[config.mk]
export PLATFORM = asap7
export DESIGN_NAME = incubator_climate_ctrl
export DESIGN_NICKNAME = d
export VERILOG_FILES = /design/src/rtl/incubator_climate_ctrl.sv
export SDC_FILE = /design/constraint.sdc
export NUM_CORES = 1
export LEC_CHECK = 0
export ABC_AREA = 0
export BUFFER_PORTS_ARGS = -buffer_cell BUFx3_ASAP7_75t_R
export CAP_MARGIN = 10
export CELL_PAD_IN_SITES_DETAIL_PLACEMENT = 0
export CELL_PAD_IN_SITES_GLOBAL_PLACEMENT = 1
export CORE_MARGIN = 1.5
export CORE_UTILIZATION = 44
export CORNER = BC
export CTS_CLUSTER_SIZE = 20
export DETAILED_ROUTE_END_ITERATION = 12
export PLACE_DENSITY = 0.8
export REMOVE_ABC_BUFFERS = 1
export SLEW_MARGIN = 25
export SYNTH_ARGS = -nofsm -noshare
export SYNTH_HDL_FRONTEND = slang
export SYNTH_SLANG_ARGS = --single-unit
[constraint.sdc]
# times in ps, capacitances in fF
create_clock -name clk -period 205 [get_ports clk]
set_input_delay 41 -clock clk [delete_from_list [all_inputs] [get_ports clk]]
set_output_delay 41 -clock clk [all_outputs]
set_load 1 [all_outputs]
[src/rtl/incubator_climate_ctrl.sv]
// Incubator thermostat FSM with hysteresis, minimum actuator dwell and fan run-on; outputs registered, 1-cycle latency.
// No backpressure: decisions only on temp_valid cycles. Optional sticky alarm enabled by defining INCUBATOR_ALARM_EN.
module incubator_climate_ctrl #(
    parameter int TEMP_W    = 8,
    parameter int LOW_TH    = 25,
    parameter int HIGH_TH   = 36,
    parameter int HYST      = 2,
    parameter int MIN_DWELL = 16,
    parameter int FAN_RUNON = 8
`ifdef INCUBATOR_ALARM_EN
    ,
    parameter int ALARM_LO  = 15,
    parameter int ALARM_HI  = 45
`endif
) (
    input  logic              clk,
    input  logic              rst,
    input  logic [TEMP_W-1:0] temp,
    input  logic              temp_valid,
    output logic              heater,
    output logic              cooler,
    output logic              fan,
    output logic [1:0]        state_o
`ifdef INCUBATOR_ALARM_EN
    ,
    output logic              alarm,
    input  logic              alarm_clr
`endif
);

    typedef enum logic [1:0] {
        IDLE  = 2'd0,
        COOL  = 2'd1,
        HEAT  = 2'd2,
        RUNON = 2'd3
    } state_t;

    localparam int DW = $clog2(MIN_DWELL + 1);
    localparam int RW = (FAN_RUNON > 1) ? $clog2(FAN_RUNON) : 1;
    localparam logic [DW-1:0] DWELL_MAX  = DW'(MIN_DWELL);
    localparam logic [RW-1:0] RUNON_LAST = RW'(FAN_RUNON - 1);

    // Thresholds held one bit wider than temp so the hysteresis offsets cannot wrap.
    localparam logic [TEMP_W:0] LOW_T     = (TEMP_W+1)'(LOW_TH);
    localparam logic [TEMP_W:0] HIGH_T    = (TEMP_W+1)'(HIGH_TH);
    localparam logic [TEMP_W:0] HEAT_EXIT = (TEMP_W+1)'(LOW_TH + HYST);
    localparam logic [TEMP_W:0] COOL_EXIT = (HIGH_TH > HYST) ? (TEMP_W+1)'(HIGH_TH - HYST) : '0;

    state_t          state, state_n;
    logic [DW-1:0]   dwell_cnt, dwell_n;
    logic [RW-1:0]   runon_cnt, runon_n;
    logic            heater_n, cooler_n, fan_n;
    logic [TEMP_W:0] temp_x;
    logic            too_cold, too_hot;

    assign temp_x   = {1'b0, temp};
    assign too_cold = temp_valid && (temp_x < LOW_T);
    assign too_hot  = temp_valid && (temp_x > HIGH_T);
    assign state_o  = state;

    always_comb begin
        state_n  = state;
        dwell_n  = dwell_cnt;
        runon_n  = runon_cnt;
        heater_n = 1'b0;
        cooler_n = 1'b0;
        fan_n    = 1'b0;

        case (state)
            IDLE: begin
                if (too_cold)     state_n = HEAT;
                else if (too_hot) state_n = COOL;
            end
            HEAT: begin
                if (dwell_cnt == DWELL_MAX && temp_valid && temp_x >= HEAT_EXIT)
                    state_n = RUNON;
            end
            COOL: begin
                if (dwell_cnt == DWELL_MAX && temp_valid && temp_x <= COOL_EXIT)
                    state_n = RUNON;
            end
            RUNON: begin
                // Fresh demand takes priority over run-on expiry.
                if (too_cold)                     state_n = HEAT;
                else if (too_hot)                 state_n = COOL;
                else if (runon_cnt == RUNON_LAST) state_n = IDLE;
            end
            default: state_n = IDLE;
        endcase

        if (state_n != state) begin
            dwell_n = '0;
            runon_n = '0;
        end else if ((state == HEAT || state == COOL) && dwell_cnt != DWELL_MAX) begin
            dwell_n = dwell_cnt + 1'b1;
        end else if (state == RUNON) begin
            runon_n = runon_cnt + 1'b1;
        end

        case (state_n)
            COOL:    begin cooler_n = 1'b1; fan_n = 1'b1; end
            HEAT:    begin heater_n = 1'b1; fan_n = 1'b1; end
            RUNON:   fan_n = 1'b1;
            default: ;
        endcase
    end

    always_ff @(posedge clk) begin
        if (rst) begin
            state     <= IDLE;
            dwell_cnt <= '0;
            runon_cnt <= '0;
            heater    <= 1'b0;
            cooler    <= 1'b0;
            fan       <= 1'b0;
        end else begin
            state     <= state_n;
            dwell_cnt <= dwell_n;
            runon_cnt <= runon_n;
            heater    <= heater_n;
            cooler    <= cooler_n;
            fan       <= fan_n;
        end
    end

`ifdef INCUBATOR_ALARM_EN
    localparam logic [TEMP_W:0] ALARM_LO_T = (TEMP_W+1)'(ALARM_LO);
    localparam logic [TEMP_W:0] ALARM_HI_T = (TEMP_W+1)'(ALARM_HI);

    logic alarm_set;
    assign alarm_set = temp_valid && (temp_x < ALARM_LO_T || temp_x > ALARM_HI_T);

    // Set wins over clear so a persisting fault cannot be acknowledged away.
    always_ff @(posedge clk) begin
        if (rst)            alarm <= 1'b0;
        else if (alarm_set) alarm <= 1'b1;
        else if (alarm_clr) alarm <= 1'b0;
    end
`endif

endmodule
== Word level (Yosys, flattened, before mapping) ==
Index checks and enable logic that the tools add are counted.
W data, S select, Z words.

* Multiplexer cells: 11
* $lt $le $gt $ge: 4
* Equal/unequal tests: 10
* $add $sub $neg: 2
* Reduce and logical (&&, ||, !) cells: 11
* Bitwise logic cells: 1

{| class="wikitable"
|+ Operator list
! kind !! number
|-
| $mux W2 || 7
|-
| $eq A2 B2 Y1 const B || 4
|-
| $ge A8 B5 Y1 const B || 1
|-
| $gt A8 B6 Y1 const B || 1
|-
| $le A8 B6 Y1 const B || 1
|-
| $lt A8 B5 Y1 const B || 1
|-
| $pmux W2 S4 || 1
|-
| $logic_and A1 B1 Y1 || 6
|-
| $add A5 B1 Y5 const B || 1
|-
| $eq A5 B5 Y1 const B || 1
|-
| $ne A5 B5 Y1 const B || 1
|-
| $eq A2 B1 Y1 const B || 2
|-
| $add A3 B1 Y3 const B || 1
|-
| $eq A3 B3 Y1 const B || 1
|-
| $mux W1 || 3
|-
| $reduce_or A3 Y1 || 1
|-
| $logic_not A2 Y1 || 1
|-
| $ne A2 B2 Y1 || 1
|-
| $reduce_and A2 Y1 || 1
|-
| $reduce_or A2 Y1 || 1
|-
| $logic_or A1 B1 Y1 || 1
|-
| $not A1 Y1 || 1
|}

* Word-level logic and storage cells: 45
* Output and inout bits: 5
* Register bits: 13

== Logic depth before layout (Yosys ltp) ==
Gate-level depths: netlist of run 1.

* Depth in word-level cells: 8
* Mapped depth: 6
* Depth with buffers taken out: 5

== Worst setup path after synthesis of run 1 ==
OpenSTA, ideal clock, no wires.

* Path kind: reg-to-reg
* From: reg state[1], in the netlist state_o[1]
* To: reg dwell_cnt[4]
* Path buffers: 1
* Stages on the path, launching flop included: 7
* Data arrival time: 170.0 ps
* Path slack: 20.1 ps
* Setup time: 14.8 ps
* Cells stage by stage: DFFHQNx1 BUFx4f XNOR2x2 OR4x1 OR2x2 XNOR2x1 AND5x1

* Longest elaborated chain between the ends: 6
* Elaborated cells on any way between the ends: 16
* Classes of those cells: 4 x eq/ne; 8 x mux; 4 x reduce/logical

{| class="wikitable"
|+ Ends and longest elaborated chain
! what !! line !! source
|-
| from (decl) || 49 || <nowiki>state_t state, state_n;</nowiki>
|-
| from (signal assigned) || 117 || <nowiki>state <= state_n;</nowiki>
|-
| $mux W2 || 86 || <nowiki>else if (runon_cnt == RUNON_LAST) state_n = IDLE;</nowiki>
|-
| $mux W2 || 85 || <nowiki>else if (too_hot) state_n = COOL;</nowiki>
|-
| $mux W2 || 84 || <nowiki>if (too_cold) state_n = HEAT;</nowiki>
|-
| $pmux W2 S4 || 69 || <nowiki>case (state)</nowiki>
|-
| $ne A2 B2 Y1 || 91 || <nowiki>if (state_n != state) begin</nowiki>
|-
| $reduce_or A2 Y1 (no source line) || - ||
|-
| to (signal assigned) || 118 || <nowiki>dwell_cnt <= dwell_n;</nowiki>
|-
| to (decl) || 50 || <nowiki>logic [DW-1:0] dwell_cnt, dwell_n;</nowiki>
|}

Parallel ways exist; a longest one is shown, timed or not.
A chain may end at the register's enable or synchronous reset.

== Worst setup path in the final report of run 1 ==
* From: reg dwell_cnt[0]
* To: reg cooler

* Longest elaborated chain between the ends: 7
* Elaborated cells on any way between the ends: 9
* Classes of those cells: 2 x eq/ne; 4 x mux; 3 x reduce/logical

{| class="wikitable"
|+ Ends and longest elaborated chain
! what !! line !! source
|-
| $eq A5 B5 Y1 (*) || 75, 79 ||
|-
| $logic_and A1 B1 Y1 (*) || 75, 79 ||
|-
| $logic_and A1 B1 Y1 (on tied branches) || 79, 75 ||
|-
| $mux W2 (on tied branches) || 79, 75 ||
|-
| $pmux W2 S4 (*) || 69 ||
|-
| $eq A2 B1 Y1 (*) || 100 || <nowiki>case (state_n)</nowiki>
|-
| $mux W1 (*) || 100 ||
|-
| to (signal assigned) || 121 || <nowiki>cooler <= cooler_n;</nowiki>
|-
| to (decl) || 21 || <nowiki>output logic cooler,</nowiki>
|}

Mark *: on every way between the ends. The rest lies on a longest branch, timed or not.

==> results of run 1 <==
==> cell type report <==
cell class	count	area [µm²]	share of cell area, %
Clock buffer	4	0.2916	1.892
Inverter	11	0.5395	3.500
Multi-Input combinational cell	69	8.106	52.60
Sequential cell	13	3.791	24.60
Tap cell	38	1.108	7.190
Timing Repair Buffer	18	1.575	10.22
==> synthesized netlist by cell type <==
| cell | number |
|---|---|
| OA211x2 | 3 |
| AND4x1 | 1 |
| AND5x2 | 1 |
| BUFx4f | 1 |
| DFFHQNx1 | 13 |
| OAI21x1 | 1 |
| NAND3x1 | 1 |
| AND2x2 | 4 |
| OA21x2 | 1 |
| BUFx2 | 1 |
| AOI221x1 | 1 |
| INVx3 | 1 |
| OR2x2 | 5 |
| AND3x1 | 2 |
| XNOR2x2 | 3 |
| AND5x1 | 9 |
| NAND2x1 | 5 |
| BUFx3 | 1 |
| XNOR2x1 | 1 |
| OR3x1 | 5 |
| AO21x2 | 1 |
| NOR3x1 | 1 |
| AO21x1 | 7 |
| AO32x1 | 1 |
| AOI21x1 | 2 |
| AO211x2 | 1 |
| OR4x1 | 1 |
| INVx2 | 2 |
| AOI211x1 | 3 |
| XOR2x2 | 4 |
| AO22x1 | 1 |
| AND4x2 | 1 |
| NOR2x1 | 3 |
| INVx1 | 8 |
==> cells in the final DEF (no fill, tap or decap), drive strengths merged <==
cell    instances
INV            11
AOI221          1
AND3            2
OR2             5
XOR2            4
OA211           3
OAI21           1
BUF            22
OA21            1
AND2            4
NOR2            3
AO211           1
XNOR2           4
AO22            1
AOI21           2
OR4             1
AND5           10
DFFHQN         13
NOR3            1
NAND3           1
AO21            8
OR3             5
AND4            2
AOI211          3
NAND2           5
AO32            1
==> stage by stage <==
stage                     util, %  std cells  hold WS [ps]  cell area, µm²
after floorplan                 -         93         39.00           12.44
after global placement      55.13        149         52.35           15.12
after detailed placement    55.13        149         52.62           15.12
after CTS                   56.19        153         17.63           15.41
after global routing        56.19        153         16.21           15.41
final                       56.19        153         18.16           15.41
==> cell families after synthesis <==
| kind of cell | after synthesis | share of synthesized area, % |
|---|---|---|
| and+or+nand+nor | 39 | 32.11 |
| xor gates and xnor gates | 8 | 10.21 |
| AOI/OAI and AO/OA | 22 | 21.44 |
| buffers and inverters | 14 | 6.422 |
| DFF | 13 | 29.82 |
==> metal layers <==
layer	wire length, µm	vias to the layer above	global-route usage, %
M7	0	-	0
M6	0	0	0
M2	90	515	8.898
M1	-	388	-
M3	100	48	7.647
M5	18	0	2.302
M4	17	15	2.026
==> flip-flops by register name (all words and copies together), names as in the netlist <==
| signal | cells |
|---|---|
| heater | 1 |
| dwell_cnt | 5 |
| state_o | 2 |
| runon_cnt | 3 |
| fan | 1 |
| cooler | 1 |
==> where the power goes <==
group	internal (mW)	leakage [nW]	switching, mW	total (mW)
registers	0.0996	2.12	0.00213	0.102
clock network	0.0259	0.174	0.0309	0.0568
logic	0.0253	6.94	0.0254	0.0507
==> critical path, stage by stage, from the launching register on <==
cell      delay (ps)
DFFHQNx1          49
AND4x1            32
AND5x2            34
AOI221x1          19
AOI211x1          21
AND4x2            27
==> how the worst min path moves through the flow <==
| stage | start | to | slack, ps |
|---|---|---|---|
| floorplan | rst | state_o[0]$_SDFF_PP0_ | 39 |
| global placement | rst | state_o[0]$_SDFF_PP0_ | 52 |
| detailed placement | rst | state_o[0]$_SDFF_PP0_ | 53 |
| CTS | rst | state_o[0]$_SDFF_PP0_ | 18 |
| global route | rst | state_o[0]$_SDFF_PP0_ | 16 |
| finish | rst | state_o[0]$_SDFF_PP0_ | 18 |
==> summary.md, run 1 <==
| Metric | Value |
|---|---|
| Status | completed |
| Pre-CTS WS | 7.376 ps |
| # resized after CTS | 0 |
| Crit path DAT | 214 ps |
| Max Clock Freq | 5282 MHz |
| Vias in the first global route | 893 |
| Residual DRC | 0 |
| Max Slew Vio Count | 0 |
| Worst-path clk slew | 16 ps |
| Worst setup path endpoint | cooler$_SDFF_PP0_ |
| YS warnings | 1 |
| Max cap viols | 0 |
| Period utilisation layout | 92.36% |
| Die W | 8.375 µm |
| Row cnt | 19 |
| PortBufs | 15 |
| Final wirelength | 227 µm |
| FF+latch count, synth | 13 |
| Pwr Total | 209.3 µW |
| Die Ht | 8.375 µm |
| Clk sinks | 13 |
| RR Endpoint | cooler$_SDFF_PP0_ |
| Routed len/inst | 1.484 µm |
| CP Max Fanout | 5 |
| Synth area leader | DFFHQNx1 |
| Total die area | 70.14 µm² |
| Crit Path Category | register to register |
| Fraction of layout instances using a drive strength above 1 | 42.61% |
| Clock skew | 2.039 ps |
| Postcts setup bufs | 0 |
| Synth area leaders | DFFHQNx1 30%, AND5x1 8.3%, XOR2x2 5.0% |
| R2r worst-path depth | 5 |
| Worst-Margin Slew | 53.15 ps |
| Final WS setup | 15.66 ps |
| Synth Cell Area | 12.71 µm² |
| Crit path required time | 230 ps |
| Hpwl dp | 178.7 µm |
| Syn_area_per_cell | 0.1324 µm² |
| Final #Nets | 127 |
| Setup Viol. Count Final | 0 |
| First-pass GRT wire length | 376 µm |
| Fin crit period | 189.3 ps |
| Fill cells | 144 |
| Gr ovfl total | 0 |
| Register area share after synthesis | 29.82% |
| Post-Syn Instances | 96 |
| Synthesis-to-finish area growth | 21.21% |
| Clock latency on the worst-skew pair | 31 ps |
| RSZ-0062 raised after global routing | false |
| Worst vdd ir | 0.005091 V |
| Worst Setup Start Kind | register |
| Worst Hold Depth | 2 |
| Final hold viol count | 0 |
| Synth cell types | 34 |
| Pwr dens | 13580 mW/mm² |
| Hold WC Path Type | primary input to register |
| First drt pass iteration count | 2 |
| Relative slew slack | 83.39% |
| Cts-stage hold buffer count | 0 |
| Yosys top cell area share | 29.82% |
| Antenna Nets Post-Route | 0 |
| Worst Setup SP | dwell_cnt[0]$_SDFFE_PP0P_ |
| Post-Route Setup TNS | 0 ps |
| Leak | 9.234 nW |
| Diode count | 0 |
| Critical Path End Type | register |
| Critical R2R Launch | dwell_cnt[0]$_SDFFE_PP0P_ |
| Htree depth | 1 |
| Clock Path Buffers | 2 |
| CTS Buf Count | 3 |
| Num ports | 16 |
| Largest net degree at the start of global routing | 12 |
| Routability cong. | 0.4620 |
| Vias | 966 |
| DR vias/cell | 6.314 |
| GRT Total Usage | 4.229% |
| Core Area | 27.43 µm² |
| Initial Utilization | 46.36% |
| Drt initial violations | 21 |
| Root Buffer | BUFx2 |
| Reg2Reg Setup Slack | 16 ps |
| CTS tree | built |
Power figures use the tool's default switching activity.
==> run 2, diff against run 1 <==
--- a/config.mk
+++ b/config.mk
@@ -16,8 +16,7 @@
 export CTS_CLUSTER_SIZE = 20
 export DETAILED_ROUTE_END_ITERATION = 12
 export PLACE_DENSITY = 0.8
-export REMOVE_ABC_BUFFERS = 1
-export SLEW_MARGIN = 25
+export SLEW_MARGIN = 20
 export SYNTH_ARGS = -nofsm -noshare
 export SYNTH_HDL_FRONTEND = slang
 export SYNTH_SLANG_ARGS = --single-unit
==> constraint.sdc (replaced) <==
# times in ps, capacitances in fF
create_clock -name clk -period 180 [get_ports clk]
set_input_delay 36 -clock clk [delete_from_list [all_inputs] [get_ports clk]]
set_output_delay 36 -clock clk [all_outputs]
set_load 1 [all_outputs]
==> run 2 against run 1 <==
Net effect: first-iteration DRC count is 33% lower; combinational power is 42% higher; cell count is 13% higher; routed wire length is 8.8% higher; design area is 12% higher; via count is 11% higher; critical endpoint unchanged; largest power group unchanged; highest routed layer unchanged.
==> summary.md, run 2 (same netlist as run 1, synthesis figures left out) <==
| Metric | Value |
|---|---|
| Status | completed |
| Max cap viols | 0 (unchanged) |
| Routed len/inst | 1.428 µm (-3.8%) |
| Reg2Reg Setup Slack | 2 ps (-14 ps) |
| Worst Hold Depth | 3 (+1) |
| Setup Viol. Count Final | 0 (unchanged) |
| Antenna Nets Post-Route | 0 (unchanged) |
| Final hold viol count | 0 (unchanged) |
| DR vias/cell | 6.173 (-2.2%) |
| Critical R2R Launch | state_o[1]$_SDFF_PP0_ |
| Die W | 8.375 µm (unchanged) |
| Clock latency on the worst-skew pair | 31 ps (about the same) |
| Worst-path clk slew | 18 ps (+2 ps) |
| Worst Setup Start Kind | register |
| Area of the multi-input gates | 8.106 µm² (unchanged) |
| Crit path required time | 204 ps (-26 ps) |
| Num ports | 16 (unchanged) |
| Max Clock Freq | 5623 MHz (+6.5%) |
| Relative slew slack | 84.35% (+0.95 points) |
| Synthesis-to-finish area growth | 36.35% |
| Switching share of power | 28.23% (+0.30 points) |
| Clock Path Buffers | 2 (unchanged) |
| Vias in the first global route | 1041 (+17%) |
| First-pass GRT wire length | 416 µm (+11%) |
| Design Area, Final | 17.34 µm² (+12%) |
| Clock skew | 1.877 ps (-0.1622 ps) |
| M3 wirelength from detailed routing | 116 µm (+16%) |
| Pwr dens | 14670 mW/mm² (+8.0%) |
| Fraction of layout instances using a drive strength above 1 | 51.11% (+8.5 points) |
| Largest net degree at the start of global routing | 12 (unchanged) |
| Largest register FFs | 5 (unchanged) |
| Post-Route Setup TNS | 0 ps (unchanged) |
| Gr ovfl total | 0 (unchanged) |
| R2r worst-path depth | 6 (+1) |
| DP Area | 16.69 µm² (+10%) |
| Htree depth | 1 (unchanged) |
| Final #Nets | 147 (+16%) |
| Core Area | 27.43 µm² (unchanged) |
| RR Endpoint | cooler$_SDFF_PP0_ |
| CTS tree | built |
| Row cnt | 19 (unchanged) |
| Register area | 3.791 µm² (unchanged) |
| # resized after CTS | 0 (unchanged) |
| Commonest non-fill, non-tap cells in the layout | 35 x BUFx3, 13 x DFFHQNx1, 9 x AND5x1, 8 x INVx1, 7 x AO21x1 |
| Initial Utilization | 46.36% (unchanged) |
| Worst-Margin Slew | 50.09 ps (-3.056 ps) |
| Die Ht | 8.375 µm (unchanged) |
| Hold Crit Start | rst |
| DR top layer | M5 |
| Leak | 11.60 nW (+26%) |
| Post-synth net total | 107 |
| Diode count | 0 (unchanged) |
| Gate power share | 28.2% (+4.0 points) |
| Most common cell after layout, fill and taps aside | BUFx3 |
| Worst Hold Path EP | state_o[0]$_SDFF_PP0_ |
| Final wirelength | 247 µm (+8.8%) |
| Clk sinks | 13 (unchanged) |
| Switching pwr | 71.81 µW (+23%) |
| M4 WL | 15 µm (-12%) |
| Clock share of power | 26.5% (-0.7 points) |
| Crit Path Category | register to register |
| Hold WC Path Type | primary input to register |
| Residual DRC | 0 (unchanged) |
| CP Max Fanout | 7 (+2) |
| P_int | 182.5 µW (+21%) |
| Routed length on M2 | 98 µm (+8.9%) |
| Routability cong. | 0.4688 (+1.5%) |
| Max Slew Vio Count | 0 (unchanged) |
| Sequential power share | 45.3% (-3.3 points) |
| RSZ-0062 raised after global routing | true |
| Root Buffer | BUFx2 |
| CTS Buf Count | 3 (unchanged) |
| PortBufs | 15 (unchanged) |
| Cts-stage hold buffer count | 0 (unchanged) |
| GRT Total Usage | 4.621% (+0.39 points) |
| Period utilisation layout | 98.81% (+6.4 points) |
| Top reg by flops | dwell_cnt |
| First drt pass iteration count | 2 (unchanged) |
| Hpwl dp | 206.6 µm (+16%) |
| Worst vdd ir | 0.006950 V (+37%) |
| Drt initial violations | 14 (-33%) |
| Critical Path End Type | register |
| Total die area | 70.14 µm² (unchanged) |
| Fin crit period | 177.9 ps (-11.49 ps) |
| Crit path DAT | 202 ps (-12 ps) |
| Fill cells | 155 (+7.6%) |
| Vias | 1068 (+11%) |
-- run 2: worst max-delay path by stage --
stage,startpoint,to,cells past startpoint
final,state_o[1]$_SDFF_PP0_,cooler$_SDFF_PP0_,6
after global routing,state_o[1]$_SDFF_PP0_,cooler$_SDFF_PP0_,6
after CTS,state_o[1]$_SDFF_PP0_,cooler$_SDFF_PP0_,6
after detailed placement,temp[5],runon_cnt[2]$_SDFFE_PP0P_,6
after global placement,temp[5],dwell_cnt[1]$_SDFFE_PP0P_,6
after floorplan,dwell_cnt[0]$_SDFFE_PP0P_,cooler$_SDFF_PP0_,5
-- run 2: cell type report --
cell class                 instances  area share (%)
sequential                        13           21.87
timing repair buffer              38           20.19
tap                               38           6.392
clock buffer                       4           1.682
multi-input combinational         69           46.76
inverter                          11           3.112
-- run 2: per-layer routing --
layer,vias up,track usage (%)
M1,428,-
M2,563,9.741
M3,62,9.087
M4,15,1.371
M5,0,2.362
M6,0,0
M7,-,0
-- run 2: stage by stage --
stage / total power [mW] / cells / hold WS, ps / worst slack (ps) / utilization, %
after CTS: 0.2528 / 169 / 25.77 / 0.7705 / 61.94
final: 0.2544 / 173 / 26.64 / 2.146 / 63.21
after detailed placement: 0.1889 / 165 / 58.41 / -10.73 / 60.87
after global routing: 0.2604 / 173 / 27.21 / -3.229 / 63.21
after global placement: 0.1887 / 165 / 58.49 / -11.50 / 60.87
after floorplan: 0.1599 / 96 / 34.57 / -1.197 / -
-- run 2: power by group through the flow --
stage               registers [mW]  clock network (mW)  logic [mW]
floorplan                    0.119                   0      0.0406
global placement             0.119                   0      0.0694
detailed placement           0.119                   0      0.0696
CTS                          0.115              0.0677      0.0699
global route                 0.115              0.0701      0.0750
finish                       0.115              0.0674      0.0718
-- run 2: critical path: stages (launching register included) --
cell and delay [ps]:
DFFHQNx1 44, BUFx6f 19, INVx3 6, AND5x2 31, AOI221x1 20, AOI211x1 21, AND4x2 27
-- run 2: repair_timing --
action / CTS / global route
endpoints found under the setup margin: 1 / 1
setup buffers: 0 / 4
pin swaps: 1 / 2
==> run 3, diff against run 2 <==
==> constraint.sdc (replaced) <==
# times in ps, capacitances in fF
create_clock -name clk -period 190 [get_ports clk]
set_input_delay 38 -clock clk [delete_from_list [all_inputs] [get_ports clk]]
set_output_delay 38 -clock clk [all_outputs]
set_load 1 [all_outputs]
==> run 3 against run 2 <==
Net effect: cell count down 8.1%; setup slack improved by 5.1 ps; routed wire length shrank 5.7%; critical path depth shrank 1; first-iteration DRC count up 57%; critical path type unchanged; largest power group unchanged.
==> summary.md, run 3 (same netlist as run 1, synthesis figures left out) <==
| Metric | Value |
|---|---|
| Fin util | 58.69% (-4.5 points) |
| Clk sinks | 13 (unchanged) |
| Reg2Reg Setup Slack | 7 ps (+5 ps) |
| Largest net degree at the start of global routing | 12 (unchanged) |
| Core Area | 27.43 µm² (unchanged) |
| Period utilisation layout | 96.19% (-2.6 points) |
| Crit path DAT | 206 ps (+4 ps) |
| Register area | 3.791 µm² (unchanged) |
| Initial Utilization | 46.36% (unchanged) |
| DR vias/cell | 6.170 (about the same) |
| Switching pwr | 66.48 µW (-7.4%) |
| Worst-Margin Slew | 51.08 ps (+0.9891 ps) |
| Worst setup path endpoint | dwell_cnt[4]$_SDFFE_PP0P_ |
| Synthesis-to-finish area growth | 26.60% |
| Gr ovfl total | 0 (unchanged) |
| Setup Viol. Count Final | 0 (unchanged) |
| Die W | 8.375 µm (unchanged) |
| Largest register FFs | 5 (unchanged) |
| Pwr Total | 260.2 µW (+2.3%) |
| Vias | 981 (-8.1%) |
| Worst Setup SP | state_o[1]$_SDFF_PP0_ |
| Total die area | 70.14 µm² (unchanged) |
| Clock skew | 2.212 ps (+0.3353 ps) |
| CTS tree | built |
| Antenna Nets Post-Route | 0 (unchanged) |
| Worst Setup Start Kind | register |
| Post-synth net total | 107 (unchanged) |
| Die Ht | 8.375 µm (unchanged) |
| Cts-stage hold buffer count | 0 (unchanged) |
| Final #Nets | 133 (-9.5%) |
| R2r worst-path depth | 5 (-1) |
| Pwr dens | 16160 mW/mm² (+10%) |
| Clock share of power | 35.7% (+9.2 points) |
| RR Endpoint | dwell_cnt[4]$_SDFFE_PP0P_ |
| CP Max Fanout | 4 (-3) |
| Vias in the first global route | 931 (-11%) |
| Fin crit period | 182.8 ps (+4.907 ps) |
| Commonest non-fill, non-tap cells in the layout | 24 x BUFx3, 13 x DFFHQNx1, 9 x AND5x1, 8 x INVx1, 7 x AO21x1 |
| Switching share of power | 25.55% (-2.7 points) |
| GRT Total Usage | 4.322% (-0.30 points) |
| Num ports | 16 (unchanged) |
| Top reg by flops | dwell_cnt |
| Htree depth | 1 (unchanged) |
| Gate power share | 22.3% (-5.9 points) |
| Diode count | 0 (unchanged) |
| Post-Route Setup TNS | 0 ps (unchanged) |
| Hpwl dp | 190.2 µm (-7.9%) |
| Critical R2R Launch | state_o[1]$_SDFF_PP0_ |
| First drt pass iteration count | 2 (unchanged) |
| Critical Path End Type | register |
| Drt initial violations | 22 (+8) |
| Max cap viols | 0 (unchanged) |
| Routed len/inst | 1.465 µm (+2.6%) |
| PortBufs | 15 (unchanged) |
| Crit Path Category | register to register |
| RSZ-0062 raised after global routing | false |
| Most common cell after layout, fill and taps aside | BUFx3 |
| Clock Path Buffers | 2 (unchanged) |
| CTS Buf Count | 3 (unchanged) |
| Area of the multi-input gates | 8.106 µm² (unchanged) |
| Postcts setup bufs | 0 (unchanged) |
| Routability cong. | 0.4730 (+0.90%) |
| Worst-path clk slew | 18 ps (about the same) |
| Max Slew Vio Count | 0 (unchanged) |
| Leak | 10.14 nW (-13%) |
| P_int | 193.7 µW (+6.1%) |
| Worst vdd ir | 0.007945 V (+14%) |
| Relative slew slack | 84.04% (-0.31 points) |
| Residual DRC | 0 (unchanged) |
| Max Clock Freq | 5472 MHz (-2.7%) |
| Fill cells | 145 (-6.5%) |
| Hold WC Path Type | primary input to register |
| Fraction of layout instances using a drive strength above 1 | 45.45% (-5.7 points) |
| Final hold viol count | 0 (unchanged) |
| Sequential power share | 41.9% (-3.4 points) |
| Root Buffer | BUFx2 |
| Final wirelength | 233 µm (-5.7%) |
| Row cnt | 19 (unchanged) |
| Status | completed |
| # resized after CTS | 0 (unchanged) |
| Clock latency on the worst-skew pair | 32 ps (about the same) |
| Crit path required time | 213 ps (+9 ps) |
| First-pass GRT wire length | 392 µm (-5.8%) |
==> run 3: cell count changes in the layout (fill, tap and decap cells not counted), sizes merged <==
cell | before | now
BUF | 42 | 28
==> run 3: critical path: stages (launching register included) <==
cell	delay, ps
DFFHQNx1	50
XNOR2x2	33
OR4x1	32
OR2x2	21
XNOR2x1	8
AND5x1	30
==> run 3: layout make-up <==
type	instances	share of cell area [%]
clock buffers	4	2.808
multi-input cells	69	50.36
flip-flops and latches	13	23.55
inverters	11	3.351
well taps	38	6.884
repair buffers	24	13.04
==> run 3: routing by layer <==
metal,track usage (%),share of wire [%],up-vias,wire length [µm]
M6,0,0,0,0
M1,-,-,400,-
M7,0,0,-,0
M5,1.635,6.4,0,15
M2,8.999,40,519,93
M4,1.907,6.4,18,15
M3,8.547,46,44,108
==> run 3: worst min path at each step <==
stage	start	end	slack, ps	depth (start not counted)
final	rst	state_o[0]$_SDFF_PP0_	26	3
after global placement	dwell_cnt[4]$_SDFFE_PP0P_	dwell_cnt[4]$_SDFFE_PP0P_	58	3
after floorplan	rst	state_o[0]$_SDFF_PP0_	36	1
after detailed placement	dwell_cnt[4]$_SDFFE_PP0P_	dwell_cnt[4]$_SDFFE_PP0P_	58	3
after global routing	rst	state_o[0]$_SDFF_PP0_	26	3
after CTS	rst	state_o[0]$_SDFF_PP0_	26	3
==> run 3: through the flow <==
stage,instance area [µm²],instances,setup slack [ps],hold slack [ps]
3_3_place_gp,15.64,155,1.149,57.75
6_report,16.10,159,7.239,25.54
2_1_floorplan,12.71,96,5.147,36.00
3_5_place_dp,15.64,155,0.6846,58.17
5_1_grt,16.10,159,3.158,25.94
4_1_cts,16.10,159,7.671,26.36
==> run 3: power by group through the flow <==
stage	logic, mW	clock network (mW)	registers, mW
after CTS	0.0584	0.0933	0.109
after detailed placement	0.0583	0	0.113
after floorplan	0.0383	0	0.113
final	0.0581	0.0930	0.109
after global routing	0.0609	0.0971	0.109
after global placement	0.0581	0	0.113
